===== src/rtl/mackerel_bus_pkg.sv =====
// Shared types and helpers for the Mackerel-30 bus initiator: state encoding,
// operand size codes, DSACK port-width codes and byte-lane steering functions.
package mackerel_bus_pkg;

    typedef enum logic [2:0] {
        IDLE,
        ARB,
        S0,
        S1,
        WAIT,
        S_END,
        RECOV
    } state_e;

    localparam logic [1:0] SIZE_BYTE = 2'b01;
    localparam logic [1:0] SIZE_WORD = 2'b10;
    localparam logic [1:0] SIZE_LONG = 2'b00;

    // Port width as seen on {DSACK1_n, DSACK0_n}
    localparam logic [1:0] PORT_8  = 2'b10;
    localparam logic [1:0] PORT_16 = 2'b01;
    localparam logic [1:0] PORT_32 = 2'b00;

    function automatic logic [2:0] size_bytes(input logic [1:0] size);
        case (size)
            SIZE_BYTE: return 3'd1;
            SIZE_WORD: return 3'd2;
            default:   return 3'd4;
        endcase
    endfunction

    // Operand byte k, counted from the most significant byte of a right-justified operand
    function automatic logic [7:0] op_byte(input logic [31:0] data, input logic [2:0] nbytes,
                                           input logic [2:0] k);
        logic [2:0] idx;
        idx = nbytes - 3'd1 - k;
        return data[{idx[1:0], 3'b000} +: 8];
    endfunction

    function automatic logic [31:0] write_lanes(input logic [31:0] data, input logic [2:0] nbytes,
                                                input logic [2:0] p, input logic [2:0] r,
                                                input logic [1:0] a);
        logic [31:0] lanes;
        logic [2:0]  o;
        lanes = '0;
        for (int j = 0; j < 4; j++) begin
            o = {1'b0, a} + 3'(j);
            if ((3'(j) < r) && (o < 3'd4))
                lanes[{~o[1:0], 3'b000} +: 8] = op_byte(data, nbytes, p + 3'(j));
        end
        // Narrow ports only see the upper lanes, so mirror the leading bytes there
        lanes[31:24] = op_byte(data, nbytes, p);
        if (a[0])
            lanes[23:16] = op_byte(data, nbytes, p);
        else if (r >= 3'd2)
            lanes[23:16] = op_byte(data, nbytes, p + 3'd1);
        return lanes;
    endfunction

    function automatic logic [31:0] read_merge(input logic [31:0] rbuf, input logic [31:0] din,
                                               input logic [2:0] nbytes, input logic [2:0] p,
                                               input logic [2:0] n, input logic [1:0] base);
        logic [31:0] res;
        logic [2:0]  o;
        logic [2:0]  idx;
        res = rbuf;
        for (int j = 0; j < 4; j++) begin
            if (3'(j) < n) begin
                o   = {1'b0, base} + 3'(j);
                idx = nbytes - 3'd1 - (p + 3'(j));
                res[{idx[1:0], 3'b000} +: 8] = din[{~o[1:0], 3'b000} +: 8];
            end
        end
        return res;
    endfunction

endpackage


===== src/rtl/sync2.sv =====
// Two-flop synchronizer for asynchronous active-low bus terminations and grants.
module sync2 #(
    parameter logic RESET_VAL = 1'b1
) (
    input  logic clk_i,
    input  logic rst_ni,
    input  logic d_i,
    output logic q_o
);

    logic meta_q;
    logic sync_q;

    always_ff @(posedge clk_i or negedge rst_ni) begin
        if (!rst_ni) begin
            meta_q <= RESET_VAL;
            sync_q <= RESET_VAL;
        end else begin
            meta_q <= d_i;
            sync_q <= meta_q;
        end
    end

    assign q_o = sync_q;

endmodule


===== src/rtl/bus_initiator.sv =====
// 68030-style bus-master engine with dynamic bus sizing for on-chip clients.
// Optional bus arbitration (BR_n/BG_n/BGACK_n, ARB state) is enabled by defining BUS_ARB_EN.
module bus_initiator
    import mackerel_bus_pkg::*;
#(
    parameter int unsigned TIMEOUT = 255,
    parameter logic [2:0]  FC_VAL  = 3'b101
) (
    input  logic        CLK,
    input  logic        RST_n,
    input  logic        REQ,
    input  logic [31:0] ADDR,
    input  logic [31:0] WDATA,
    input  logic [1:0]  SIZE,
    input  logic        WR,
    output logic        DONE,
    output logic        ERR,
    output logic [31:0] RDATA,
    output logic [31:0] A,
    output logic [2:0]  FC,
    output logic        SIZ1,
    output logic        SIZ0,
    output logic        RW,
    output logic        AS_n,
    output logic        DS_n,
    output logic [31:0] D_OUT,
    output logic        D_OE,
    input  logic [31:0] D_IN,
    input  logic        DSACK0_n,
    input  logic        DSACK1_n,
    input  logic        BERR_n
`ifdef BUS_ARB_EN
    ,
    output logic        BR_n,
    input  logic        BG_n,
    output logic        BGACK_n
`endif
);

`ifdef BUS_ARB_EN
    localparam logic ARB_EN = 1'b1;
`else
    localparam logic ARB_EN = 1'b0;
`endif
    localparam logic [15:0] TMO_LAST = 16'(TIMEOUT - 1);

    state_e      state_q;
    logic [31:0] addr_q, wdata_q, rdBuf_q, rdBuf_d, rdata_q, a_q, dOut_q;
    logic [2:0]  nBytes_q, p_q, r_q, n_q;
    logic        wr_q, err_q;
    logic [15:0] tmo_q;
    logic [1:0]  siz_q;
    logic        rw_q, as_q, ds_q, dOe_q, done_q, errOut_q;
    logic        ds0Sync, ds1Sync, berrSync, termsHigh, goS0;
    logic [31:0] srcAddr, srcData, cycAddr, cycData;
    logic [2:0]  srcBytes, srcP, srcR, room, nTake;
    logic        srcWr;
    logic [1:0]  laneBase;

    sync2 uDs0  (.clk_i(CLK), .rst_ni(RST_n), .d_i(DSACK0_n), .q_o(ds0Sync));
    sync2 uDs1  (.clk_i(CLK), .rst_ni(RST_n), .d_i(DSACK1_n), .q_o(ds1Sync));
    sync2 uBerr (.clk_i(CLK), .rst_ni(RST_n), .d_i(BERR_n),   .q_o(berrSync));

`ifdef BUS_ARB_EN
    logic bgSync, br_q, bgack_q;
    sync2 uBg (.clk_i(CLK), .rst_ni(RST_n), .d_i(BG_n), .q_o(bgSync));
    assign BR_n    = br_q;
    assign BGACK_n = bgack_q;
`endif

    // A new bus cycle starts either from a fresh request or from the latched transfer
    always_comb begin
        if (state_q == IDLE) begin
            srcAddr  = ADDR;
            srcData  = WDATA;
            srcBytes = size_bytes(SIZE);
            srcWr    = WR;
            srcP     = 3'd0;
            srcR     = size_bytes(SIZE);
        end else begin
            srcAddr  = addr_q;
            srcData  = wdata_q;
            srcBytes = nBytes_q;
            srcWr    = wr_q;
            srcP     = p_q;
            srcR     = r_q;
        end
        cycAddr = srcAddr + {29'd0, srcP};
        cycData = write_lanes(srcData, srcBytes, srcP, srcR, cycAddr[1:0]);

        case ({ds1Sync, ds0Sync})
            PORT_32: begin laneBase = a_q[1:0];          room = 3'd4 - {1'b0, a_q[1:0]}; end
            PORT_16: begin laneBase = {1'b0, a_q[0]};    room = 3'd2 - {2'b00, a_q[0]}; end
            default: begin laneBase = 2'd0;              room = 3'd1; end
        endcase
        nTake   = (r_q < room) ? r_q : room;
        rdBuf_d = read_merge(rdBuf_q, D_IN, nBytes_q, p_q, nTake, laneBase);

        termsHigh = berrSync & ds0Sync & ds1Sync;
        case (state_q)
            IDLE:    goS0 = REQ && !ARB_EN;
`ifdef BUS_ARB_EN
            ARB:     goS0 = !bgSync;
`endif
            RECOV:   goS0 = termsHigh && (r_q != 3'd0) && !err_q;
            default: goS0 = 1'b0;
        endcase
    end

    always_ff @(posedge CLK or negedge RST_n) begin
        if (!RST_n) begin
            state_q  <= IDLE;
            addr_q   <= '0;
            wdata_q  <= '0;
            nBytes_q <= '0;
            wr_q     <= 1'b0;
            p_q      <= '0;
            r_q      <= '0;
            n_q      <= '0;
            err_q    <= 1'b0;
            tmo_q    <= '0;
            rdBuf_q  <= '0;
            rdata_q  <= '0;
            a_q      <= '0;
            dOut_q   <= '0;
            siz_q    <= 2'b00;
            rw_q     <= 1'b1;
            as_q     <= 1'b1;
            ds_q     <= 1'b1;
            dOe_q    <= 1'b0;
            done_q   <= 1'b0;
            errOut_q <= 1'b0;
`ifdef BUS_ARB_EN
            br_q     <= 1'b1;
            bgack_q  <= 1'b1;
`endif
        end else begin
            done_q   <= 1'b0;
            errOut_q <= 1'b0;
            case (state_q)
                IDLE: begin
`ifdef BUS_ARB_EN
                    bgack_q <= 1'b1;
`endif
                    if (REQ) begin
                        addr_q   <= ADDR;
                        wdata_q  <= WDATA;
                        nBytes_q <= srcBytes;
                        wr_q     <= WR;
                        p_q      <= 3'd0;
                        r_q      <= srcBytes;
                        err_q    <= 1'b0;
                        rdBuf_q  <= '0;
`ifdef BUS_ARB_EN
                        state_q  <= ARB;
                        br_q     <= 1'b0;
`endif
                    end
                end
`ifdef BUS_ARB_EN
                ARB: begin
                    if (!bgSync) begin
                        br_q    <= 1'b1;
                        bgack_q <= 1'b0;
                    end
                end
`endif
                S0: begin
                    state_q <= S1;
                    as_q    <= 1'b0;
                    ds_q    <= wr_q;
                end
                S1: begin
                    state_q <= WAIT;
                    ds_q    <= 1'b0;
                    tmo_q   <= '0;
                end
                WAIT: begin
                    // A DSACK arriving on the last timeout clock still wins over the timeout
                    if (!berrSync || (ds0Sync && ds1Sync && tmo_q == TMO_LAST)) begin
                        err_q   <= 1'b1;
                        n_q     <= 3'd0;
                        state_q <= S_END;
                        as_q    <= 1'b1;
                        ds_q    <= 1'b1;
                        dOe_q   <= 1'b0;
                    end else if (!ds0Sync || !ds1Sync) begin
                        n_q     <= nTake;
                        if (!wr_q)
                            rdBuf_q <= rdBuf_d;
                        state_q <= S_END;
                        as_q    <= 1'b1;
                        ds_q    <= 1'b1;
                        dOe_q   <= 1'b0;
                    end else begin
                        tmo_q   <= tmo_q + 16'd1;
                    end
                end
                S_END: begin
                    p_q     <= p_q + n_q;
                    r_q     <= r_q - n_q;
                    state_q <= RECOV;
                end
                RECOV: begin
                    if (termsHigh && (r_q == 3'd0 || err_q)) begin
                        done_q   <= 1'b1;
                        errOut_q <= err_q;
                        rdata_q  <= rdBuf_q;
                        state_q  <= IDLE;
                    end
                end
                default: state_q <= IDLE;
            endcase
            if (goS0) begin
                state_q <= S0;
                a_q     <= cycAddr;
                siz_q   <= srcR[1:0];
                rw_q    <= ~srcWr;
                dOut_q  <= cycData;
                dOe_q   <= srcWr;
            end
        end
    end

    assign DONE  = done_q;
    assign ERR   = errOut_q;
    assign RDATA = rdata_q;
    assign A     = a_q;
    assign FC    = FC_VAL;
    assign SIZ1  = siz_q[1];
    assign SIZ0  = siz_q[0];
    assign RW    = rw_q;
    assign AS_n  = as_q;
    assign DS_n  = ds_q;
    assign D_OUT = dOut_q;
    assign D_OE  = dOe_q;

endmodule


===== config.mk =====
export PLATFORM = asap7
export DESIGN_NAME = bus_initiator
export DESIGN_NICKNAME = d
export VERILOG_FILES = /design/src/rtl/mackerel_bus_pkg.sv /design/src/rtl/sync2.sv /design/src/rtl/bus_initiator.sv
export SDC_FILE = /design/constraint.sdc
export NUM_CORES = 1
export LEC_CHECK = 0
export BUFFER_PORTS_ARGS = -buffer_cell BUFx4_ASAP7_75t_R
export CORE_MARGIN = 1.5
export CORE_UTILIZATION = 55
export CORNER = BC
export CTS_CLUSTER_SIZE = 10
export DETAILED_ROUTE_END_ITERATION = 8
export GPL_TIMING_DRIVEN = 0
export PLACE_DENSITY = 0.77
export SLEW_MARGIN = 30
export SYNTH_ARGS = -nofsm -noshare
export SYNTH_HDL_FRONTEND = slang
export SYNTH_SLANG_ARGS = --single-unit

===== constraint.sdc =====
# times in ps, capacitances in fF
create_clock -name CLK -period 287 [get_ports CLK]
set_input_delay 28.7 -clock CLK [delete_from_list [all_inputs] [get_ports CLK]]
set_output_delay 28.7 -clock CLK [all_outputs]
set_load 0.5 [all_outputs]

==> impl_metrics.env, run 1 <==
export IMPL_ys_seq_area_frac=0.352
export IMPL_ant_nets=0
export IMPL_clock_skew_ps=10.3
export IMPL_drt_initial_drc_count=579
export IMPL_gp_congestion=0.659
export IMPL_first_pass_iters=4
export IMPL_vdd_drop_max_uv=14500
export IMPL_cellPowerDensity_mw_per_mm2=30400
export IMPL_area_growth_pct=23.4
export IMPL_cts_sinks=238
export IMPL_yosys_warnings=1
export IMPL_layout_nets=2719
export IMPL_core_area_sq_um=460
export IMPL_netlist_area_sq_um=256
export IMPL_max_cap_violations=0
export IMPL_root_buffer="BUFx8"
export IMPL_period_needed_ps=283
export IMPL_die_y_um=24.6
export IMPL_clockBufferDepth=3
export IMPL_critPathRequiredTime_ps=342
export IMPL_m4_length_um=1140
export IMPL_synth_seq_cells=238
export IMPL_drc=0
export IMPL_hpwl_um=5540
export IMPL_wl_per_cell_um=2.61
export IMPL_report_final_slew_viol_count=0
export IMPL_die_w_um=24.6
export IMPL_grt_pass1_vias=19600
export IMPL_crit_arrival_ps=338
export IMPL_rsz0062_at_grt="false"
export IMPL_crit_path_frequent_cell="BUFx2"
export IMPL_hp_class="primary input to flip-flop"
export IMPL_grt_total_usage=0.138
export IMPL_cts_made_buffers=27
export IMPL_reg2reg_to="addr_q[26]$_DFFE_PN0P_"
export IMPL_rows=79
export IMPL_crit_path_max_incr_delay_ps=42
export IMPL_cp_top_family="buffers and inverters"
export IMPL_start_util=0.558
export IMPL_layout_setup_ws_ps=3.93
export IMPL_die_area_sq_um=605
export IMPL_hold_worst_slack_ps=2.82
export IMPL_start_kind="flip-flop"
export IMPL_avgViaCountPerCell=7.97
export IMPL_path_clk_slew_ps=9
export IMPL_vias=22100
export IMPL_reg2reg_from="state_q[1]$_DFFE_PN0P_"
export IMPL_grt_start_max_net_pins=77
export IMPL_min_to="wdata_q[8]$_DFFE_PN0P_"
export IMPL_gr_total_overflow=0
export IMPL_wl_m3_um=3440
export IMPL_syn_inst=1945
export IMPL_ff2ff_path_depth=10
export IMPL_h_tree_depth=1
export IMPL_nFillCells=2424
export IMPL_slowest_stage="DFFASRHQNx1"
export IMPL_grt_pass1_wl_um=10900
export IMPL_min_from="WDATA[8]"
export IMPL_final_cell_mix="314 x AO21x1, 288 x BUFx2, 240 x TIEHIx1, 238 x DFFASRHQNx1, 206 x BUFx4"
export IMPL_slew_headroom=0.404
export IMPL_reg2reg_slack_ps=4
export IMPL_final_hold_viol_count=0
export IMPL_port_buffer_count=207
export IMPL_pre_cts_ws_ps=-11.9
export IMPL_clkLatencyLatePin_ps=76
export IMPL_crit_type="flip-flop to flip-flop"
export IMPL_p_leak_nw=173
export IMPL_layout_cells_most_common="AO21x1"
export IMPL_fmax_mhz=3530
export IMPL_cts_tree="built"
export IMPL_path_cells="BUFx6f, AND3x1, BUFx6f, BUFx3, BUFx3, BUFx2, BUFx2, AND3x1, AO21x1, BUFx2"
export IMPL_syn_area_per_cell_sq_um=0.132
export IMPL_drive_above_1_share=0.377
export IMPL_synth_distinct_cells=49
export IMPL_holdPathStages=4
export IMPL_post_route_period_util=0.986
export IMPL_wl_m2_um=2450
export IMPL_setup_viol=0
export IMPL_routed_wl_um=7230
export IMPL_worst_pin_slew_ps=191
export IMPL_diodes=0
export IMPL_status="finished clean"
export IMPL_crit_buf_inv=7
export IMPL_io_pins=212
export IMPL_crit_fanout=10
export IMPL_endpoint_kind="flip-flop"
## worst max path at each step
stage	slack (ps)	cells after the start	start	endpoint
detailed placement	-12	8	state_q[0]$_DFFE_PN0P_	D_OE$_DFFE_PN0P_
finish	4	10	state_q[1]$_DFFE_PN0P_	addr_q[26]$_DFFE_PN0P_
global route	1	11	state_q[1]$_DFFE_PN0P_	wdata_q[13]$_DFFE_PN0P_
CTS	3	11	state_q[1]$_DFFE_PN0P_	wdata_q[13]$_DFFE_PN0P_
global placement	-11	8	state_q[0]$_DFFE_PN0P_	D_OE$_DFFE_PN0P_
floorplan	24	10	state_q[0]$_DFFE_PN0P_	A[23]$_DFFE_PN0P_
## synthesized netlist by cell type, drive strengths merged
library cell / instances / area [sq um]
OR3: 48 / 4.20
TIEHI: 1 / 0.0437
FA: 2 / 0.408
AO21: 318 / 27.9
OR2: 16 / 1.40
AND3: 113 / 10.5
NOR2: 165 / 14.4
NAND3: 4 / 0.904
INV: 173 / 7.64
NOR3: 4 / 0.642
XNOR2: 9 / 1.44
AO22: 20 / 2.67
AND2: 82 / 7.17
BUF: 156 / 12.8
OA211: 12 / 1.40
AO33: 1 / 0.146
OA21: 181 / 18.5
AOI221: 1 / 0.204
AND4: 33 / 3.38
AO211: 33 / 7.70
AO222: 8 / 1.40
OAI21: 54 / 6.30
NAND2: 94 / 8.40
AOI21: 21 / 2.45
OR4: 7 / 0.714
DFFASRHQN: 238 / 90.2
TIELO: 1 / 0.0437
OAI22: 3 / 0.437
AO221: 59 / 8.60
AO32: 26 / 3.03
OA31: 1 / 0.219
XOR2: 21 / 3.50
AOI211: 15 / 2.62
AO31: 17 / 3.97
AND5: 8 / 1.11
## state kept, by name, summed over array words and instances (netlist names), 2 cells and up
signal    cells
rdBuf_q      32
A            32
nBytes_q      2
addr_q       32
siz_q         2
D_OUT        32
r_q           3
n_q           3
RDATA        32
wdata_q      32
state_q       3
p_q           3
tmo_q        16
## final cells by class
class	count	area (sq um)	share of cell area
tie	241	10.5	0.0333
timing repair buffer	399	36.1	0.114
multi-input combinational	1376	146	0.461
inverter	173	7.64	0.0241
clock inverter	1	0.146	0.000461
clock buffer	28	8.40	0.0265
buffer	156	13.0	0.0409
sequential	238	90.2	0.285
tap	158	4.61	0.0146
## report_power, final
| group | total [mW] | switching, mW | internal, mW |
|---|---|---|---|
| Combinational | 6.15 | 3.11 | 3.04 |
| Sequential | 2.12 | 0.338 | 1.78 |
| Clock | 1.34 | 0.504 | 0.836 |
## metal layers
layer  up-vias  share of wire  track usage
M1        7919              -            -
M2       11900           0.34        0.333
M3        2081           0.48        0.276
M4         218           0.16       0.0419
M5           2          0.027       0.0249
M6           0              0            0
M7           -              0            0
## stage by stage
stage	std cells	TNS [ps]	instance area, sq um	util	total power, mW
finish	2770	0	317	0.689	9.61
global route	2770	0	317	0.689	9.88
CTS	2765	0	316	0.687	9.52
detailed placement	2552	-60.4	294	0.639	8.05
global placement	2549	-48.3	293	0.637	7.98
floorplan	2184	0	267	-	6.83
## repair_timing
item | CTS | global route
setup endpoints to repair | 34 | 60
setup buffers | 2 | 2
hold buffers | 182 | 3
hold endpoints to repair | 177 | 3
cloned | 0 | 0
gates resized for setup | 2 | 12
pin swaps | 1 | 2
## kinds of logic after synthesis
logic type               after synthesis  synth area share
XOR/XNOR                              30            0.0193
buffers and inverters                329            0.0795
AND/OR/NAND/NOR                      574             0.206
flip-flops                           238             0.352
other                                  2          0.000341
AO/OA/AOI/OAI                        770             0.341
adder cells (fa/ha/maj)                2           0.00159
## worst min-delay path: cells and delay by family
| kind | cells | cell delay, ps |
|---|---|---|
| buffers and inverters | 3 | 42 |
| AOI/OAI and AO/OA | 1 | 15 |
Note: power is estimated with default switching activity, not from simulation.
==> run 2, diff against run 1 <==
ABC_AREA = 1   (was not set)
==> run 2 against run 1 <==
  * The run now ends with setup timing unresolved
  * Clock power is essentially flat
  * Register-to-register slack worse by 5 ps
  * Synthesized cell count up 17%
  * Maximum frequency down 1.9%
  * Critical path depth rose by 3
  * Sequential power about the same
  * Core utilization is 2.1 points higher
  * Largest power group unchanged
  * Clock skew is 0.56 ps lower
  * Via count is 3.4% higher
  * Sequential cell count up 1
  * Non-clock buffer count is 64 higher
  * Die area rose by 4.7%
  * Largest cell class unchanged
==> impl_metrics.env, run 2 <==
export IMPL_p_leak_nw=190
export IMPL_cts_tree="built"
export IMPL_max_cap_violations=0
export IMPL_finalSetupTns_ps=-4.02
export IMPL_drt_initial_drc_count=437
export IMPL_grt_start_max_net_pins=91
export IMPL_fmax_mhz=3470
export IMPL_rsz0062_at_grt="true"
export IMPL_period_needed_ps=289
export IMPL_diodes=0
export IMPL_design_area_sq_um=344
export IMPL_io_pins=212
export IMPL_post_route_period_util=1.01
export IMPL_endpoint_kind="flip-flop"
export IMPL_final_cell_mix="358 x INVx1, 327 x NOR2x1, 278 x BUFx2, 256 x NAND2x1, 241 x TIEHIx1"
export IMPL_crit_type="flip-flop to flip-flop"
export IMPL_routed_wl_um=7490
export IMPL_vias=22800
export IMPL_first_pass_iters=4
export IMPL_setup_viol=6
export IMPL_worst_pin_slew_ps=170
export IMPL_critPathRequiredTime_ps=343
export IMPL_drc=0
export IMPL_clock_skew_ps=9.71
export IMPL_ys_seq_area_frac=0.335
export IMPL_path_clk_slew_ps=9
export IMPL_syn_area_per_cell_sq_um=0.119
export IMPL_grt_pass1_wl_um=11300
export IMPL_yosysTopAreaCellShare=0.335
export IMPL_hpwl_um=5520
export IMPL_hold_worst_slack_ps=3.68
export IMPL_pre_cts_ws_ps=-38.8
export IMPL_die_w_um=25.2
export IMPL_slew_headroom=0.468
export IMPL_synthFlopType="DFFASRHQNx1"
export IMPL_synth_top_area_cell="DFFASRHQNx1"
export IMPL_avgViaCountPerCell=7.12
export IMPL_async_reset_ff_frac=1.00
export IMPL_drive_above_1_share=0.292
export IMPL_wl_m3_um=4020
export IMPL_final_hold_viol_count=0
export IMPL_port_buffer_count=208
export IMPL_cts_made_buffers=27
export IMPL_utilization=0.710
export IMPL_rows=81
export IMPL_hp_class="primary input to flip-flop"
export IMPL_yosys_warnings=1
export IMPL_holdPathStages=4
export IMPL_start_util=0.558
export IMPL_layout_cells_most_common="INVx1"
export IMPL_netlist_area_sq_um=270
export IMPL_core_area_sq_um=484
export IMPL_crit_arrival_ps=344
export IMPL_cts_sinks=239
export IMPL_synth_most_common_cell="INVx1"
export IMPL_grt_total_usage=0.138
export IMPL_gp_congestion=0.653
export IMPL_layout_setup_ws_ps=-1.53
export IMPL_placed_cell_area_sq_um=307
export IMPL_synth_common_cells="370 x INVx1, 334 x NOR2x1, 265 x NAND2x1"
export IMPL_die_area_sq_um=633
export IMPL_cellPowerDensity_mw_per_mm2=33900
export IMPL_synth_seq_cells=239
export IMPL_clockBufferDepth=3
export IMPL_report_final_slew_viol_count=0
export IMPL_syn_inst=2271
export IMPL_violations="setup timing"
export IMPL_ant_nets=0
export IMPL_h_tree_depth=1
export IMPL_start_kind="flip-flop"
export IMPL_m4_length_um=882
export IMPL_synth_top_cells_by_area="DFFASRHQNx1 34%, NOR2x1 11%, AOI21x1 9.5%"
export IMPL_ff2ff_path_depth=13
export IMPL_synth_distinct_cells=43
export IMPL_grt_pass1_vias=21100
export IMPL_area_growth_pct=27.3
export IMPL_root_buffer="BUFx8"
export IMPL_dr_max_layer_used="M6"
export IMPL_gr_total_overflow=0
export IMPL_clkLatencyLatePin_ps=76
export IMPL_vdd_drop_max_uv=11500
export IMPL_die_y_um=25.2
export IMPL_wl_m2_um=2240
export IMPL_status="finished, violations left"
export IMPL_wl_per_cell_um=2.33
export IMPL_crit_fanout=7
export IMPL_layout_nets=3154
[run 2: stage by stage]
| step | cells | power, mW |
|---|---|---|
| after floorplan | 2511 | 8.04 |
| after global placement | 2881 | 9.28 |
| after detailed placement | 2883 | 9.35 |
| after CTS | 3166 | 11.3 |
| after global routing | 3209 | 12.0 |
| final | 3209 | 11.7 |
[run 2: repair_timing]
item	4_1_cts	5_1_grt
hold endpoints to repair	140	2
setup buffers	43	36
cloned	3	5
pin swaps	27	58
resized for setup	84	55
setup endpoints to repair	90	85
hold buffers	210	2
[run 2: per-layer routing]
layer,track usage,up-vias
M1,-,8503
M2,0.287,12300
M3,0.313,1733
M4,0.0296,296
M5,0.0394,4
M6,0,0
M7,0,-
[run 2: worst paths after layout]
| check | startpoint | to | slack (ps) |
|---|---|---|---|
| min in group asynchronous | RST_n | rdBuf_q[11]$_DFFE_PN0P_ | 7 |
| worst max register to register | state_q[0]$_DFFE_PN0P_ | A[22]$_DFFE_PN0P_ | -2 |
| max in group asynchronous | RST_n | RW$_DFFE_PN1P_ | 142 |
| worst max-delay path | state_q[0]$_DFFE_PN0P_ | A[22]$_DFFE_PN0P_ | -2 |
| worst min-delay path | ADDR[23] | addr_q[23]$_DFFE_PN0P_ | 4 |
| worst min register to register | uBerr.meta_q$_DFF_PN1_ | uBerr.q_o$_DFF_PN1_ | 28 |
[run 2: power by group]
group / switching, mW / leakage, nW / internal (mW)
Clock: 0.525 / 8.46 / 0.825
Sequential: 0.304 / 26.3 / 1.83
Combinational: 4.70 / 156 / 3.47
Total: 5.53 / 190 / 6.13
[run 2: critical path: stages, from the launching register on]
cell and delay (ps):
DFFASRHQNx1 42, BUFx6f 18, NAND3x2 25, BUFx3 22
NOR2x1 8, AO21x1 24, NOR2x1 20, AND2x2 20
NAND2x1 12, NOR2x2 13, BUFx3 20, AND3x1 21
OAI21x1 9, NAND2x1 12
[run 2: logic make-up (layout without fill, tap and decap cells)]
family / Yosys count / in the layout / share of synthesized area
adder cells (fa/ha/maj): 2 / 2 / 0.00151
buffers and inverters: 492 / 1027 / 0.0949
AND/OR/NAND/NOR: 802 / 803 / 0.269
AO/OA/AOI/OAI: 713 / 713 / 0.286
flip-flops: 239 / 239 / 0.335
XOR/XNOR: 21 / 21 / 0.0125
other: 2 / 242 / 0.000324
[run 2: area by class of cell]
class | instances | area (sq um)
repair buffers | 509 | 46.4
clock buffers | 28 | 8.30
multi-input cells | 1539 | 155
inverters | 379 | 17.1
well taps | 162 | 4.72
plain buffers | 110 | 10.6
fillers | 2461 | 140
flip-flops and latches | 239 | 90.6
tie cells | 242 | 10.6
clock inverters | 1 | 0.146
==> run 3, diff against run 2 <==
SKIP_LAST_GASP = 1   (was not set)
==> run 3 against run 2 <==
  * Critical path depth did not move
  * Critical endpoint unchanged
  * Final cell count rose by 0.12%
  * Core utilization rose by 0.13 points
  * Maximum frequency fell by 0.93%
  * Clock skew fell by 0.21 ps
  * Critical path type unchanged
  * Non-clock buffer count rose by 4
  * First-iteration DRC count rose by 2.1%
  * Sequential share of layout area barely moved
  * The run still ends with setup timing unresolved
  * Wire length rose by 0.41%
  * Hold slack improved by 0.55 ps
  * Die area did not move
==> impl_metrics.env, run 3 (synthesis results as in run 2) <==
export IMPL_sequentialPowerShare=0.182
export IMPL_clockPowerShare=0.115
export IMPL_io_pins=212
export IMPL_die_y_um=25.2
export IMPL_finalSetupTns_ps=-22.7
export IMPL_drc=0
export IMPL_rows=81
export IMPL_layout_nets=3158
export IMPL_layout_setup_ws_ps=-4.23
export IMPL_grt_total_usage=0.138
export IMPL_cp_top_family="simple AND/OR/NAND/NOR gates"
export IMPL_hp_class="primary input to flip-flop"
export IMPL_placed_cells=2883
export IMPL_power_net_switching_mw=5.55
export IMPL_die_w_um=25.2
export IMPL_drive_above_1_share=0.292
export IMPL_cts_tree="built"
export IMPL_power_total_mw=11.7
export IMPL_routed_wl_um=7520
export IMPL_switching_share=0.473
export IMPL_internal_power_mw=6.18
export IMPL_final_cell_mix="360 x INVx1, 326 x NOR2x1, 281 x BUFx2, 256 x NAND2x1, 241 x TIEHIx1"
export IMPL_clock_skew_ps=9.49
export IMPL_hpwl_um=5520
export IMPL_cts_sinks=239
export IMPL_avgViaCountPerCell=7.11
export IMPL_final_hold_viol_count=0
export IMPL_cellPowerDensity_mw_per_mm2=34000
export IMPL_status="finished, violations left"
export IMPL_grt_pass1_wl_um=11300
export IMPL_grt_pass1_vias=21100
export IMPL_report_final_slew_viol_count=0
export IMPL_ff_latch_area_sq_um=90.6
export IMPL_hold_worst_slack_ps=4.23
export IMPL_diodes=0
export IMPL_wl_per_cell_um=2.34
export IMPL_violations="setup timing"
export IMPL_period_needed_ps=291
export IMPL_critPathRequiredTime_ps=342
export IMPL_clockBufferDepth=3
export IMPL_layout_cells_most_common="INVx1"
export IMPL_nFillCells=2439
export IMPL_start_kind="flip-flop"
export IMPL_first_pass_iters=4
export IMPL_endpoint_kind="flip-flop"
export IMPL_fin_cells=3213
export IMPL_vias=22900
export IMPL_p_leak_nw=191
export IMPL_die_area_sq_um=633
export IMPL_gp_congestion=0.653
export IMPL_worst_pin_slew_ps=149
export IMPL_area_growth_pct=27.5
export IMPL_path_cells="BUFx6f, NAND3x2, BUFx3, NOR2x1, AO21x1, NOR2x1, AND2x2, NAND2x1, NOR2x2, BUFx3, AND3x1, OAI21x1, NAND2x1"
export IMPL_rsz0062_at_grt="true"
export IMPL_crit_fanout=7
export IMPL_post_route_period_util=1.01
export IMPL_root_buffer="BUFx8"
export IMPL_crit_buf_inv=3
export IMPL_p_comb_frac=0.703
export IMPL_drt_initial_drc_count=446
export IMPL_setup_viol=16
export IMPL_path_clk_slew_ps=9
export IMPL_clkLatencyLatePin_ps=76
export IMPL_crit_arrival_ps=347
export IMPL_cts_made_buffers=27
export IMPL_ant_nets=0
export IMPL_slew_headroom=0.535
export IMPL_h_tree_depth=1
export IMPL_max_cap_violations=0
export IMPL_vdd_drop_max_uv=12100
export IMPL_core_area_sq_um=484
export IMPL_gr_total_overflow=0
export IMPL_crit_path_max_incr_delay_ps=42
export IMPL_slowest_stage="DFFASRHQNx1"
export IMPL_crit_type="flip-flop to flip-flop"
export IMPL_fmax_mhz=3430
export IMPL_grt_start_max_net_pins=91
export IMPL_port_buffer_count=208
export IMPL_start_util=0.558
export IMPL_multi_input_area_sq_um=155
run 3: metrics by stage:
step,utilization,setup slack (ps),area [sq um]
after floorplan,-,2.23,281
after global placement,0.633,-35.0,307
after detailed placement,0.635,-38.8,307
after CTS,0.697,-1.83,338
after global routing,0.712,-7.90,345
final,0.712,-4.23,345
run 3: worst reg2reg max path: cells and delay by family, from the launching register on:
| family | cells | stage delay [ps] |
|---|---|---|
| DFF | 1 | 42 |
| buffers and inverters | 3 | 64 |
| and+or+nand+nor | 8 | 136 |
| AOI/OAI and AO/OA | 2 | 33 |
run 3: repair_timing:
action / in CTS / in global routing
setup buffers: 43 / 39
gates resized for setup: 81 / 54
pin swaps: 26 / 41
gates cloned: 3 / 4
setup endpoints to repair: 90 / 85
hold buffers: 210 / 2
endpoints found under the hold margin: 140 / 2
run 3: power groups by stage:
stage	Combinational, mW	Sequential (mW)	Clock, mW
4_1_cts	7.82	2.13	1.35
3_5_place_dp	7.21	2.14	0
5_1_grt	8.52	2.16	1.40
6_report	8.24	2.14	1.35
2_1_floorplan	5.94	2.11	0
3_3_place_gp	7.13	2.15	0
run 3: final timing paths:
path	from	end	slack [ps]	cells after the start
min in group asynchronous	RST_n	rdBuf_q[11]$_DFFE_PN0P_	7	5
hold reg to reg	uBerr.meta_q$_DFF_PN1_	uBerr.q_o$_DFF_PN1_	27	1
setup / recovery	state_q[0]$_DFFE_PN0P_	A[22]$_DFFE_PN0P_	-4	13
max in group asynchronous	RST_n	RW$_DFFE_PN1P_	166	6
hold / removal	ADDR[23]	addr_q[23]$_DFFE_PN0P_	4	4
setup reg to reg	state_q[0]$_DFFE_PN0P_	A[22]$_DFFE_PN0P_	-4	13
run 3: metal layers:
| layer | up-vias | global-route usage | wire (um) |
|---|---|---|---|
| M2 | 12400 | 0.287 | 2260 |
| M5 | 0 | 0.0394 | 346 |
| M6 | 0 | 0 | 0 |
| M7 | - | 0 | 0 |
| M4 | 289 | 0.0293 | 880 |
| M3 | 1697 | 0.312 | 4040 |
| M1 | 8510 | - | - |
run 3: final cells by class:
class / instances / area share
buffer: 111 / 0.0307
clock buffer: 28 / 0.0241
clock inverter: 1 / 0.000423
inverter: 379 / 0.0495
multi-input combinational: 1539 / 0.451
sequential: 239 / 0.263
tap: 162 / 0.0137
tie: 242 / 0.0307
timing repair buffer: 512 / 0.137
